===== config.mk =====
export PLATFORM = asap7
export DESIGN_NAME = pwm_deadtime_gen
export DESIGN_NICKNAME = d
export VERILOG_FILES = /design/src/rtl/pwm_deadtime_gen.sv
export SDC_FILE = /design/constraint.sdc
export NUM_CORES = 1
export LEC_CHECK = 0
export ABC_AREA = 1
export BUFFER_PORTS_ARGS = -buffer_cell BUFx4_ASAP7_75t_R
export CAP_MARGIN = 10
export CORE_UTILIZATION = 45
export CORNER = BC
export CTS_CLUSTER_SIZE = 40
export DETAILED_ROUTE_END_ITERATION = 12
export PLACE_DENSITY = 0.78
export SYNTH_ARGS = -nofsm -noshare
export SYNTH_HDL_FRONTEND = slang
export SYNTH_SLANG_ARGS = --single-unit

===== constraint.sdc =====
# times in ps, capacitances in fF
create_clock -name clk -period 210 [get_ports clk]
set_clock_uncertainty 15 [all_clocks]
set_input_delay 21 -clock clk [delete_from_list [all_inputs] [get_ports clk]]
set_output_delay 21 -clock clk [all_outputs]
set_load 5 [all_outputs]

===== src/rtl/pwm_deadtime_gen.sv =====
// Half-bridge gate driver stage: turns a PWM stream into complementary high/low-side drives
// with programmable dead time, short-pulse suppression and a sticky fault latch.
module pwm_deadtime_gen #(
    parameter int unsigned DT_WIDTH = 4
) (
    input  logic                clk,
    input  logic                rst_n,
    input  logic                en,
    input  logic                pwm_in,
    input  logic [DT_WIDTH-1:0] dt_cfg,
    input  logic                fault,
    input  logic                fault_clr,
    output logic                hs_out,
    output logic                ls_out,
    output logic                busy,
    output logic                fault_latched
);

    localparam logic [DT_WIDTH-1:0] DT_ONE = DT_WIDTH'(1);

    typedef enum logic [2:0] {
        StIdle,
        StDtHi,
        StHi,
        StDtLo,
        StLo
    } state_e;

    state_e              state_q, state_d;
    logic [DT_WIDTH-1:0] cnt_q, cnt_d;
    logic [DT_WIDTH-1:0] dt_eff;
    logic                pwm_q;
    logic                fault_d;

    // A zero dead time would let both switches overlap; clamp it to one cycle.
    assign dt_eff = (dt_cfg == '0) ? DT_ONE : dt_cfg;

    always_comb begin
        state_d = state_q;
        cnt_d   = cnt_q;
        fault_d = fault_latched;
        if (fault) begin
            state_d = StIdle;
            cnt_d   = '0;
            fault_d = 1'b1;
        end else if (fault_latched) begin
            state_d = StIdle;
            cnt_d   = '0;
            if (fault_clr) begin
                fault_d = 1'b0;
            end
        end else if (!en) begin
            state_d = StIdle;
            cnt_d   = '0;
        end else begin
            case (state_q)
                StIdle: begin
                    state_d = pwm_q ? StDtHi : StDtLo;
                    cnt_d   = dt_eff;
                end
                StDtHi: begin
                    if (!pwm_q) begin
                        state_d = StDtLo;
                        cnt_d   = dt_eff;
                    end else if (cnt_q == DT_ONE) begin
                        state_d = StHi;
                    end else begin
                        cnt_d = cnt_q - DT_ONE;
                    end
                end
                StDtLo: begin
                    if (pwm_q) begin
                        state_d = StDtHi;
                        cnt_d   = dt_eff;
                    end else if (cnt_q == DT_ONE) begin
                        state_d = StLo;
                    end else begin
                        cnt_d = cnt_q - DT_ONE;
                    end
                end
                StHi: begin
                    if (!pwm_q) begin
                        state_d = StDtLo;
                        cnt_d   = dt_eff;
                    end
                end
                StLo: begin
                    if (pwm_q) begin
                        state_d = StDtHi;
                        cnt_d   = dt_eff;
                    end
                end
                default: begin
                    state_d = StIdle;
                    cnt_d   = '0;
                end
            endcase
        end
    end

    // Outputs are registered from the next state so they change on the same edge as the state.
    always_ff @(posedge clk or negedge rst_n) begin
        if (!rst_n) begin
            state_q       <= StIdle;
            cnt_q         <= '0;
            pwm_q         <= 1'b0;
            fault_latched <= 1'b0;
            hs_out        <= 1'b0;
            ls_out        <= 1'b0;
            busy          <= 1'b0;
        end else begin
            state_q       <= state_d;
            cnt_q         <= cnt_d;
            pwm_q         <= pwm_in;
            fault_latched <= fault_d;
            hs_out        <= (state_d == StHi);
            ls_out        <= (state_d == StLo);
            busy          <= (state_d == StDtHi) || (state_d == StDtLo);
        end
    end

endmodule


# Word level (Yosys, flattened, before mapping)
# Index checks and enable logic that the tools add are counted.
# totals
reg_bits	12
inputBits	10
elab_cells	47
output_inout_bits	4
# classes
n_eq_ne	11
addsub	1
n_reduce_logical	4
muxes	24
# ops
op	count
two-way mux 4 bit	9
two-way mux 3 bit	9
one-hot mux 4 bit (5 select lines)	1
one-hot mux 3 bit (5 select lines)	1
equality test 3 x 2 -> 1 bit (second input constant)	4
inequality test 5 bit (second input constant)	2
equality test 3 x 1 -> 1 bit (second input constant)	2
equality test 3 bit (second input constant)	2
equality test 4 x 1 -> 1 bit (second input constant)	1
zero test 4 bit	1
subtractor 4 x 1 -> 4 bit (second input constant)	1
zero test 3 bit	1
two-way mux 1 bit	3
two-way mux 2 bit	1
AND reduction 2 bit	1
logical OR 1 bit	1

# Depth between registers and ports, before layout
# Gate-level depths: netlist (run 1).
# logic_depth
depth_word	9
ltp_mapped	8
mapped_depth_nobuf	7

# Worst setup path before layout (run 1)
# OpenSTA, ideal clock, no wires.
# synth_timing
path_type	register to register
start	register ls_out (netlist name)
end	register state_q[0]
slack_ps	42.6
stages_incl_launch_ff	8
arrival_time_ps	137.4
path_buffers	1
required_ps	180.0
setup_ps	15.0
cell_sequence	DFFASRHQNx1 > BUFx12f > INVx8 > NOR2x2 > NAND2x2 > AO21x2 > AND2x4 > AOI21x1
# synth_rtl
element	line	rtl
end signal: assignment	104	state_q <= StIdle;
end signal: assignment	112	state_q <= state_d;
end: declaration	29	state_e state_q, state_d;

# Worst setup path in the final report (run 1)
# layout_timing
start	register state_q[0]
end	register cnt_q[1]
# layout_between
elab_chain_len	5
elab_cells_between_ends	12
cone_classes	eq/ne (6); mux (4); reduce/logical (2)
# layout_rtl
element	line	rtl
equality test 3 bit, or another cell as far along	56	case (state_q)
one-hot mux 4 bit (5 select lines)	56	
two-way mux 4 bit	52	end else if (!en) begin
two-way mux 4 bit	46	end else if (fault_latched) begin
two-way mux 4 bit	42	if (fault) begin
end signal: assignment	113	cnt_q <= cnt_d;
end: declaration	30	logic [DT_WIDTH-1:0] cnt_q, cnt_d;
# Parallel ways exist; a longest one is shown, timed or not.
# A chain may end at the register's enable or synchronous reset.

==> results of run 1 <==
[final timing paths]
kind                       slack, ps  cells after the start        to       start
min reg2reg                       38                      2  cnt_q[3]    cnt_q[3]
max reg2reg                       25                      8  cnt_q[1]  state_q[0]
max in group asynchronous        166                      3  cnt_q[3]       rst_n
max                               25                      8  cnt_q[1]  state_q[0]
min in group clk                   4                      3     pwm_q      pwm_in
min                                3                      3    hs_out       rst_n
[cell type report]
class                      count  share of cell area
tap                           38              0.0703
tie                           10              0.0278
inverter                      16              0.0564
clock buffer                   3              0.0139
multi-input combinational     65               0.452
sequential                    10               0.241
timing repair buffer          24               0.139
[registers in the layout (all words and copies together), names as in the netlist]
name	count
hs_out	1
cnt_q	4
ls_out	1
state_q	2
pwm_q	1
fault_latched	1
[layer usage]
layer / vias up / routed length, um
M7: - / 0
M6: 0 / 0
M5: 0 / 3
M4: 6 / 18
M3: 37 / 94
M2: 447 / 74
M1: 356 / -
[cell families (layout without fill, tap and decap cells)]
logic type / Yosys count / after routing / synth area share
buf+inv: 21 / 43 / 0.128
xor+xnor: 3 / 3 / 0.0383
compound gates: 20 / 20 / 0.184
other cells: 1 / 10 / 0.00348
simple gates: 42 / 42 / 0.345
flops: 10 / 10 / 0.302
[per-stage QoR]
step | hold WS [ps] | cells | setup slack, ps | cell area (um2) | power, mW
after floorplan | -10.9 | 106 | 42.6 | 13.0 | 0.0848
after global placement | 12.3 | 156 | 30.5 | 15.0 | 0.0955
after detailed placement | 12.3 | 156 | 27.3 | 15.0 | 0.0959
after CTS | 3.39 | 166 | 24.8 | 15.8 | 0.141
after global routing | 3.54 | 166 | 20.2 | 15.8 | 0.145
final | 2.91 | 166 | 25.4 | 15.8 | 0.140
[where the power goes]
| part | internal [mW] | leakage [nW] | switching (mW) |
|---|---|---|---|
| Sequential | 0.0472 | 1.05 | 0.00394 |
| Clock | 0.0192 | 0.130 | 0.0228 |
| Combinational | 0.0219 | 6.98 | 0.0245 |
[placed cells by master, fill, tap and decap left out, types with 8 or more instances in the layout]
| cell type | synthesis | final |
|---|---|---|
| NOR2x1 | 14 | 14 |
| INVx1 | 13 | 13 |
| BUFx4 | 0 | 13 |
| OAI21x1 | 11 | 11 |
| BUFx2 | 1 | 10 |
| DFFASRHQNx1 | 10 | 10 |
| TIEHIx1 | 1 | 10 |
| NAND2x1 | 9 | 9 |
| AOI21x1 | 8 | 8 |
[critical path, cell delays in order (launching register included)]
cell and delay [ps]:
DFFASRHQNx1 53, BUFx3 26, INVx5 6, NAND2x1 9
OAI21x1 11, NAND2x1 16, NOR2x1 12, NOR2x1 10
OAI21x1 10
[timing repair]
| item | CTS | global route |
|---|---|---|
| setup endpoints to repair | 0 | 0 |
| hold buffers | 7 | 0 |
| gates resized for setup | 0 | 0 |
| setup buffers | 0 | 0 |
| endpoints found under the hold margin | 12 | 0 |
==> impl_metrics.csv, run 1 <==
group,metric,value,unit
sta,finalCritPeriodShare,0.879,
sta,fmaxAchievable,5420,MHz
drt,routed_wl,190,um
cells_and_area,syn_to_final_growth,25.4,%
synth,synth.distinct_cells,26,
critical_path,path_max_fanout,5,
sta,finalSetupTns,0,ps
cells_and_area,drive_above_1_share,0.313,
global_routing,track_usage,0.0501,
cells_and_area,seqCellArea,3.79,um2
drt,via_count,846,
global_routing,m2_usage,0.111,
global_routing,grt_pass1_wl,336,um
synth,yosysWarnings,1,
placed_design,hpwl,159,um
critical_path,required,209,ps
sta,worstMarginPinSlew,59.3,ps
cts,clkLatencyLatePin,29,ps
critical_path,path_class,"reg2reg",
power,power.density,8860,nW/um2
cells_and_area,multi_input_area,7.13,um2
cts,cts_root_buf,"BUFx2",
floorplan,die-area,53.1,um2
cells_and_area,nets,140,
cts,ctsLongestPathBuffers,2,
critical_path,cp-end-kind,"flop",
drt,drtAntennaViolNets,0,
run_status,status,"completed",
sta,finalMaxSlewViolations,0,
drt,viasPerCell,5.10,
sta,hold_viol_final,0,
global_routing,grt_start_max_net_pins,11,
global_routing,grt_overflow,0,
drt,drt_iter0_markers,11,
synth,yosys_most_used_dff,"DFFASRHQNx1",
synth,syn_inst,97,
synth,ys_top_cells_by_area,"DFFASRHQNx1, OAI21x1, NOR2x1",
sta,setup_viol,0,
synth,synth_async_sr_flop_share,1.00,
cts,cts.sinks,10,
power,static-leakage-power,8.17,nW
placed_design,gp_congestion,0.487,
floorplan,rows,19,
floorplan,fp.dieH,7.28,um
synth,avgSynthCellArea,0.130,um2
sta,rsz0062_at_grt,"false",
cells_and_area,utilization,0.587,
synth,synth_top_cell_area_share,0.302,
power,vdd_ir_drop_max,3.07,mV
cells_and_area,n_antenna_cell,0,
floorplan,fp.coreArea,26.9,um2
synth,syn_area,12.6,um2
synth,synth-seq-cells,10,
cts,clk_pin_slew,13,ps
synth,synth_most_common_cell,"NOR2x1",
global_routing,grt_pass1_vias,842,
hold_path,hold_path.class,"in2async",
critical_path,arrival,184,ps
placed_design,portBuffers,13,
floorplan,die_w,7.28,um
drt,drt-pass1-iter-count,3,
synth,yosysSeqAreaShare,0.302,
cts,htreeDepth,1,
global_routing,use_m3,0.0993,
sta,period_minus_slack,185,ps
cells_and_area,fillCellCount,167,
floorplan,ioPinCount,14,
sta,relSlewSlack,0.815,
drt,drc,0,
synth,yosys-top-cells-count,"NOR2x1, INVx1, OAI21x1, DFFASRHQNx1, NAND2x1",
floorplan,initial_core_util,0.468,
global_routing,grt-busiest-layer,"M2",
job,maxCapViolations,0,
cts,numCtsBuffers,3,
drt,wire_per_inst,1.14,um
critical_path,setup.worst_path.start_class,"flop",
synth,synth_top_area_cell,"DFFASRHQNx1",
global_routing,use_m4,0.0195,
cts,cts_tree,"built",
No activity file was read; power rests on OpenSTA's default activity.
==> inputs of run 2 (changes only) <==
CELL_PAD_IN_SITES_DETAIL_PLACEMENT = 0   (was unset)
CELL_PAD_IN_SITES_GLOBAL_PLACEMENT = 1   (was unset)
CORE_UTILIZATION = 44   (was 45)
PLACE_DENSITY = 0.9   (was 0.78)
==> run 2 against run 1 <==
Global-route usage rose by 0.50 points. First-iteration DRC count is 82% lower. Die area up 1.7%. Setup slack improved by 6.9 ps. Core utilization decreased by 0.60 points. Worst hold slack improved by 0.32 ps. Sequential share of layout area did not move. Critical path depth down 2. Routed wire length grew 6.8%. Sequential cell count stayed put. Critical path type unchanged. Largest power group unchanged.
==> impl_metrics.csv, run 2 (same netlist as run 1, synthesis figures left out) <==
group,metric,value,unit
global_routing,track_usage,0.0551,
cells_and_area,regMostFlops,"cnt_q",
power,p_seq_frac,0.360,
sta,rsz0062_at_grt,"false",
drt,drc,0,
power,power.density,8960,nW/um2
placed_design,gp_congestion,0.488,
sta,setup_viol,0,
power,swShare,0.374,
sta,finalCritPeriodShare,0.846,
cells_and_area,final_common_cell,"NOR2x1",
drt,drt_iter0_markers,2,
cts,ctsLongestPathBuffers,2,
cells_and_area,seqCellArea,3.79,um2
cts,cts.sinks,10,
cts,clkLatencyLatePin,29,ps
floorplan,initial_core_util,0.463,
critical_path,arrival,178,ps
sta,setup_ws,32.3,ps
floorplan,fp.dieH,7.34,um
cells_and_area,fin_cells,166,
cells_and_area,final_cell_mix,"NOR2x1, INVx1, BUFx4",
critical_path,startpoint,"state_q[1]",
job,maxCapViolations,0,
floorplan,die-area,53.9,um2
critical_path,cp-end-kind,"flop",
floorplan,die_w,7.34,um
floorplan,fp.coreArea,27.1,um2
hold_path,hold_path.class,"in2async",
sta,fmaxAchievable,5630,MHz
sta,hold_viol_final,0,
cts,numCtsBuffers,3,
critical_path,required,211,ps
power,switchingPower,0.0529,mW
power,clockPowerShare,0.308,
cells_and_area,multi_input_area,7.13,um2
global_routing,grt_pass1_wl,363,um
sta,worstMarginPinSlew,58.2,ps
critical_path,regToRegStartpoint,"state_q[1]",
cells_and_area,n_antenna_cell,0,
run_status,status,"completed",
cells_and_area,largest_reg_flops,4,
global_routing,grt_start_max_net_pins,11,
power,vdd_ir_drop_max,3.30,mV
placed_design,portBuffers,13,
cts,cts_tree,"built",
critical_path,reg2reg_slack,32,ps
drt,routed_wl,203,um
global_routing,grt_overflow,0,
drt,via_count,835,
critical_path,reg2reg_to,"cnt_q[3]",
cells_and_area,fillCellCount,166,
critical_path,path_class,"reg2reg",
drt,drt-pass1-iter-count,2,
cells_and_area,largestRegisters,"cnt_q (4), state_q (2)",
cts,cts_root_buf,"BUFx2",
sta,relSlewSlack,0.818,
cts,clk_pin_slew,15,ps
critical_path,endpoint,"cnt_q[3]",
critical_path,setup.worst_path.start_class,"flop",
power,p_int,0.0884,mW
drt,wire_per_inst,1.22,um
critical_path,ff2ff_path_depth,6,
global_routing,grt_pass1_vias,847,
cells_and_area,drive_above_1_share,0.313,
power,static-leakage-power,8.17,nW
power,pwr-share-comb,0.332,
sta,hold_ws,3.23,ps
drt,drtAntennaViolNets,0,
floorplan,ioPinCount,14,
sta,finalSetupTns,0,ps
critical_path,path_max_fanout,5,
placed_design,hpwl,163,um
placed_design,dpl.cell_count,156,
placed_design,post-place-ws,33.9,ps
sta,finalMaxSlewViolations,0,
cells_and_area,syn_to_final_growth,25.4,%
sta,period_minus_slack,178,ps
cells_and_area,nets,140,
drt,viasPerCell,5.03,
floorplan,rows,19,
cts,htreeDepth,1,
run 2: routing by layer:
| metal | wire length [um] | global-route usage | up-vias |
|---|---|---|---|
| M7 | 0 | 0 | - |
| M6 | 0 | 0 | 0 |
| M5 | 6 | 0.0230 | 0 |
| M4 | 21 | 0.0225 | 8 |
| M3 | 94 | 0.103 | 37 |
| M2 | 81 | 0.123 | 434 |
| M1 | - | - | 356 |
run 2: what timing repair did:
item,4_1_cts,5_1_grt
setup buffers,0,0
hold buffers,7,0
hold endpoints to repair,12,0
resized for setup,0,0
run 2: area by class of cell:
| class | count | area share |
|---|---|---|
| Clock buffer | 3 | 0.0139 |
| Inverter | 16 | 0.0564 |
| Multi-Input combinational cell | 65 | 0.452 |
| Sequential cell | 10 | 0.241 |
| Tap cell | 38 | 0.0703 |
| Tie cell | 10 | 0.0278 |
| Timing Repair Buffer | 24 | 0.139 |
run 2: metrics by stage:
| stage | utilization | area (um2) | power [mW] |
|---|---|---|---|
| 6_report | 0.581 | 15.8 | 0.141 |
| 5_1_grt | 0.581 | 15.8 | 0.146 |
| 4_1_cts | 0.581 | 15.8 | 0.141 |
| 3_5_place_dp | 0.554 | 15.0 | 0.0959 |
| 3_3_place_gp | 0.554 | 15.0 | 0.0956 |
| 2_1_floorplan | - | 13.0 | 0.0848 |
run 2: worst max-delay path, cell delays in order, from the launching register on:
cell,delay [ps]
DFFASRHQNx1,60
BUFx3,23
AOI21x1,9
OR2x2,24
AOI21x1,12
NOR2x1,11
OAI21x1,10
run 2: worst min-delay path by stage:
stage / to / slack, ps / cells past startpoint
floorplan: cnt_q[0] / -11 / 0
global placement: pwm_q / 12 / 1
detailed placement: pwm_q / 12 / 1
CTS: fault_latched / 4 / 3
global route: pwm_q / 3 / 3
finish: fault_latched / 3 / 3
run 2: power by group through the flow:
stage	sequential (mW)	combinational (mW)	clock (mW)
finish	0.0508	0.0469	0.0435
global route	0.0510	0.0491	0.0460
CTS	0.0509	0.0470	0.0435
detailed placement	0.0520	0.0439	0
global placement	0.0519	0.0437	0
floorplan	0.0499	0.0349	0
==> inputs of run 3 (changes only) <==
clock period = 180 ps   (was 210 ps; I/O delays follow)
==> run 3 against run 2 <==
Clock-buffer cell count unchanged. Global-route usage fell by 0.34 points. Die area unchanged. Design area rose by 1.7%. Via count down 0.24%. Clock power increased by 11%. Sequential share of layout area decreased by 0.39 points. Largest power group unchanged.
==> impl_metrics.csv, run 3 (same netlist as run 1, synthesis figures left out) <==
group,metric,value,unit
cts,cts_root_buf,"BUFx2",
power,static-leakage-power,8.67,nW
cells_and_area,drive_above_1_share,0.318,
sta,fmaxAchievable,5740,MHz
drt,viasPerCell,4.99,
global_routing,track_usage,0.0517,
run_status,status,"completed",
floorplan,die_w,7.34,um
drt,wl_m4,16,um
cells_and_area,syn_to_final_growth,27.5,%
global_routing,grt-busiest-layer,"M2",
global_routing,grt_pass1_wl,341,um
floorplan,fp.coreArea,27.1,um2
drt,routed_wl,190,um
placed_design,hpwl,163,um
cts,cts_tree,"built",
cells_and_area,final_cell_area,16.0,um2
cells_and_area,nets,141,
cts,clkLatencyLatePin,28,ps
cells_and_area,seqCellArea,3.79,um2
drt,drt-m2-wl,71,um
sta,setup_viol,0,
floorplan,die-area,53.9,um2
critical_path,arrival,173,ps
drt,via_count,833,
drt,drt_iter0_markers,9,
job,maxCapViolations,0,
sta,finalSetupTns,0,ps
power,clockPowerShare,0.297,
power,pwr-share-comb,0.347,
global_routing,grt_start_max_net_pins,11,
sta,hold_viol_final,0,
sta,period_minus_slack,174,ps
critical_path,path_class,"reg2reg",
cells_and_area,fin_cells,167,
power,vdd_ir_drop_max,3.57,mV
hold_path,hold_path.class,"in2async",
power,switchingPower,0.0592,mW
global_routing,use_m4,0.0153,
power,p_seq_frac,0.357,
critical_path,path_max_fanout,6,
power,p_int,0.104,mW
power,power.density,10200,nW/um2
sta,finalCritPeriodShare,0.967,
drt,routed-wl-m3,96,um
sta,relSlewSlack,0.845,
cts,numCtsBuffers,3,
global_routing,grt_pass1_vias,830,
global_routing,use_m3,0.104,
cells_and_area,multi_input_area,7.13,um2
power,swShare,0.363,
placed_design,portBuffers,13,
critical_path,required,179,ps
floorplan,initial_core_util,0.463,
global_routing,grt_overflow,0,
cells_and_area,n_antenna_cell,0,
placed_design,gp_congestion,0.494,
sta,worstMarginPinSlew,49.6,ps
placed_design,dpl.cell_count,157,
sta,setup_ws,5.87,ps
drt,drc,0,
floorplan,fp.dieH,7.34,um
placed_design,post_dp_cell_area,15.3,um2
drt,wire_per_inst,1.14,um
critical_path,setup.worst_path.start_class,"flop",
power,p_total,0.163,mW
cts,htreeDepth,1,
cells_and_area,largest_reg_flops,4,
sta,finalMaxSlewViolations,0,
floorplan,ioPinCount,14,
sta,rsz0062_at_grt,"false",
cells_and_area,fillCellCount,159,
cells_and_area,final_cell_mix,"NOR2x1, INVx1, BUFx4",
floorplan,rows,19,
cts,clk_pin_slew,13,ps
cts,ctsLongestPathBuffers,2,
cells_and_area,largestRegisters,"cnt_q (4), state_q (2)",
cells_and_area,final_common_cell,"NOR2x1",
drt,drt-pass1-iter-count,2,
critical_path,cp-end-kind,"flop",
global_routing,m2_usage,0.111,
drt,drtAntennaViolNets,0,
placed_design,post-place-ws,8.20,ps
cts,cts.sinks,10,
cells_and_area,regMostFlops,"cnt_q",
run 3: changes by cell type in the layout (fill, tap and decap cells not counted):
cell	change
BUFx3	-2
BUFx6f	+3
run 3: layout make-up:
cell class | count | share of cell area
repair buffers | 25 | 0.153
inverters | 16 | 0.0555
well taps | 38 | 0.0692
clock buffers | 3 | 0.0136
tie cells | 10 | 0.0273
flip-flops and latches | 10 | 0.237
multi-input cells | 65 | 0.445
run 3: critical path: stages (launching register included):
cell and delay, ps:
DFFASRHQNx1 59, INVx3 18, AND3x4 23, NOR2x2 12, OR3x1 26, OAI21x1 6
run 3: worst paths after layout:
path | start | to | slack [ps] | cells after the start
min in group clk | pwm_in | pwm_q | 2 | 3
min | rst_n | hs_out | 0.8 | 3
max | state_q[1] | cnt_q[1] | 6 | 5
min reg2reg | cnt_q[3] | cnt_q[3] | 37 | 2
max reg2reg | state_q[1] | cnt_q[1] | 6 | 5
max in group asynchronous | rst_n | cnt_q[3] | 138 | 3
run 3: routing by layer:
metal  vias up  share of wire
M5           0          0.026
M6           0              0
M2         425           0.37
M1         358              -
M3          42           0.51
M7           -              0
M4           8          0.084
run 3: metrics by stage:
step           utilization  hold WS [ps]
4_1_cts              0.590          1.21
6_report             0.590         0.769
3_3_place_gp         0.563          9.27
2_1_floorplan            -         -13.9
5_1_grt              0.590         0.155
3_5_place_dp         0.563          9.31
run 3: timing repair:
action                    CTS  global route
hold endpoints to repair   12             0
setup buffers               0             0
hold buffers                7             0
resized for setup           0             0
run 3: power groups by stage:
stage	Combinational (mW)	Sequential (mW)	Clock (mW)
final	0.0566	0.0582	0.0484
after global routing	0.0593	0.0584	0.0524
after CTS	0.0570	0.0583	0.0496
after detailed placement	0.0535	0.0595	0
after global placement	0.0531	0.0594	0
after floorplan	0.0407	0.0583	0
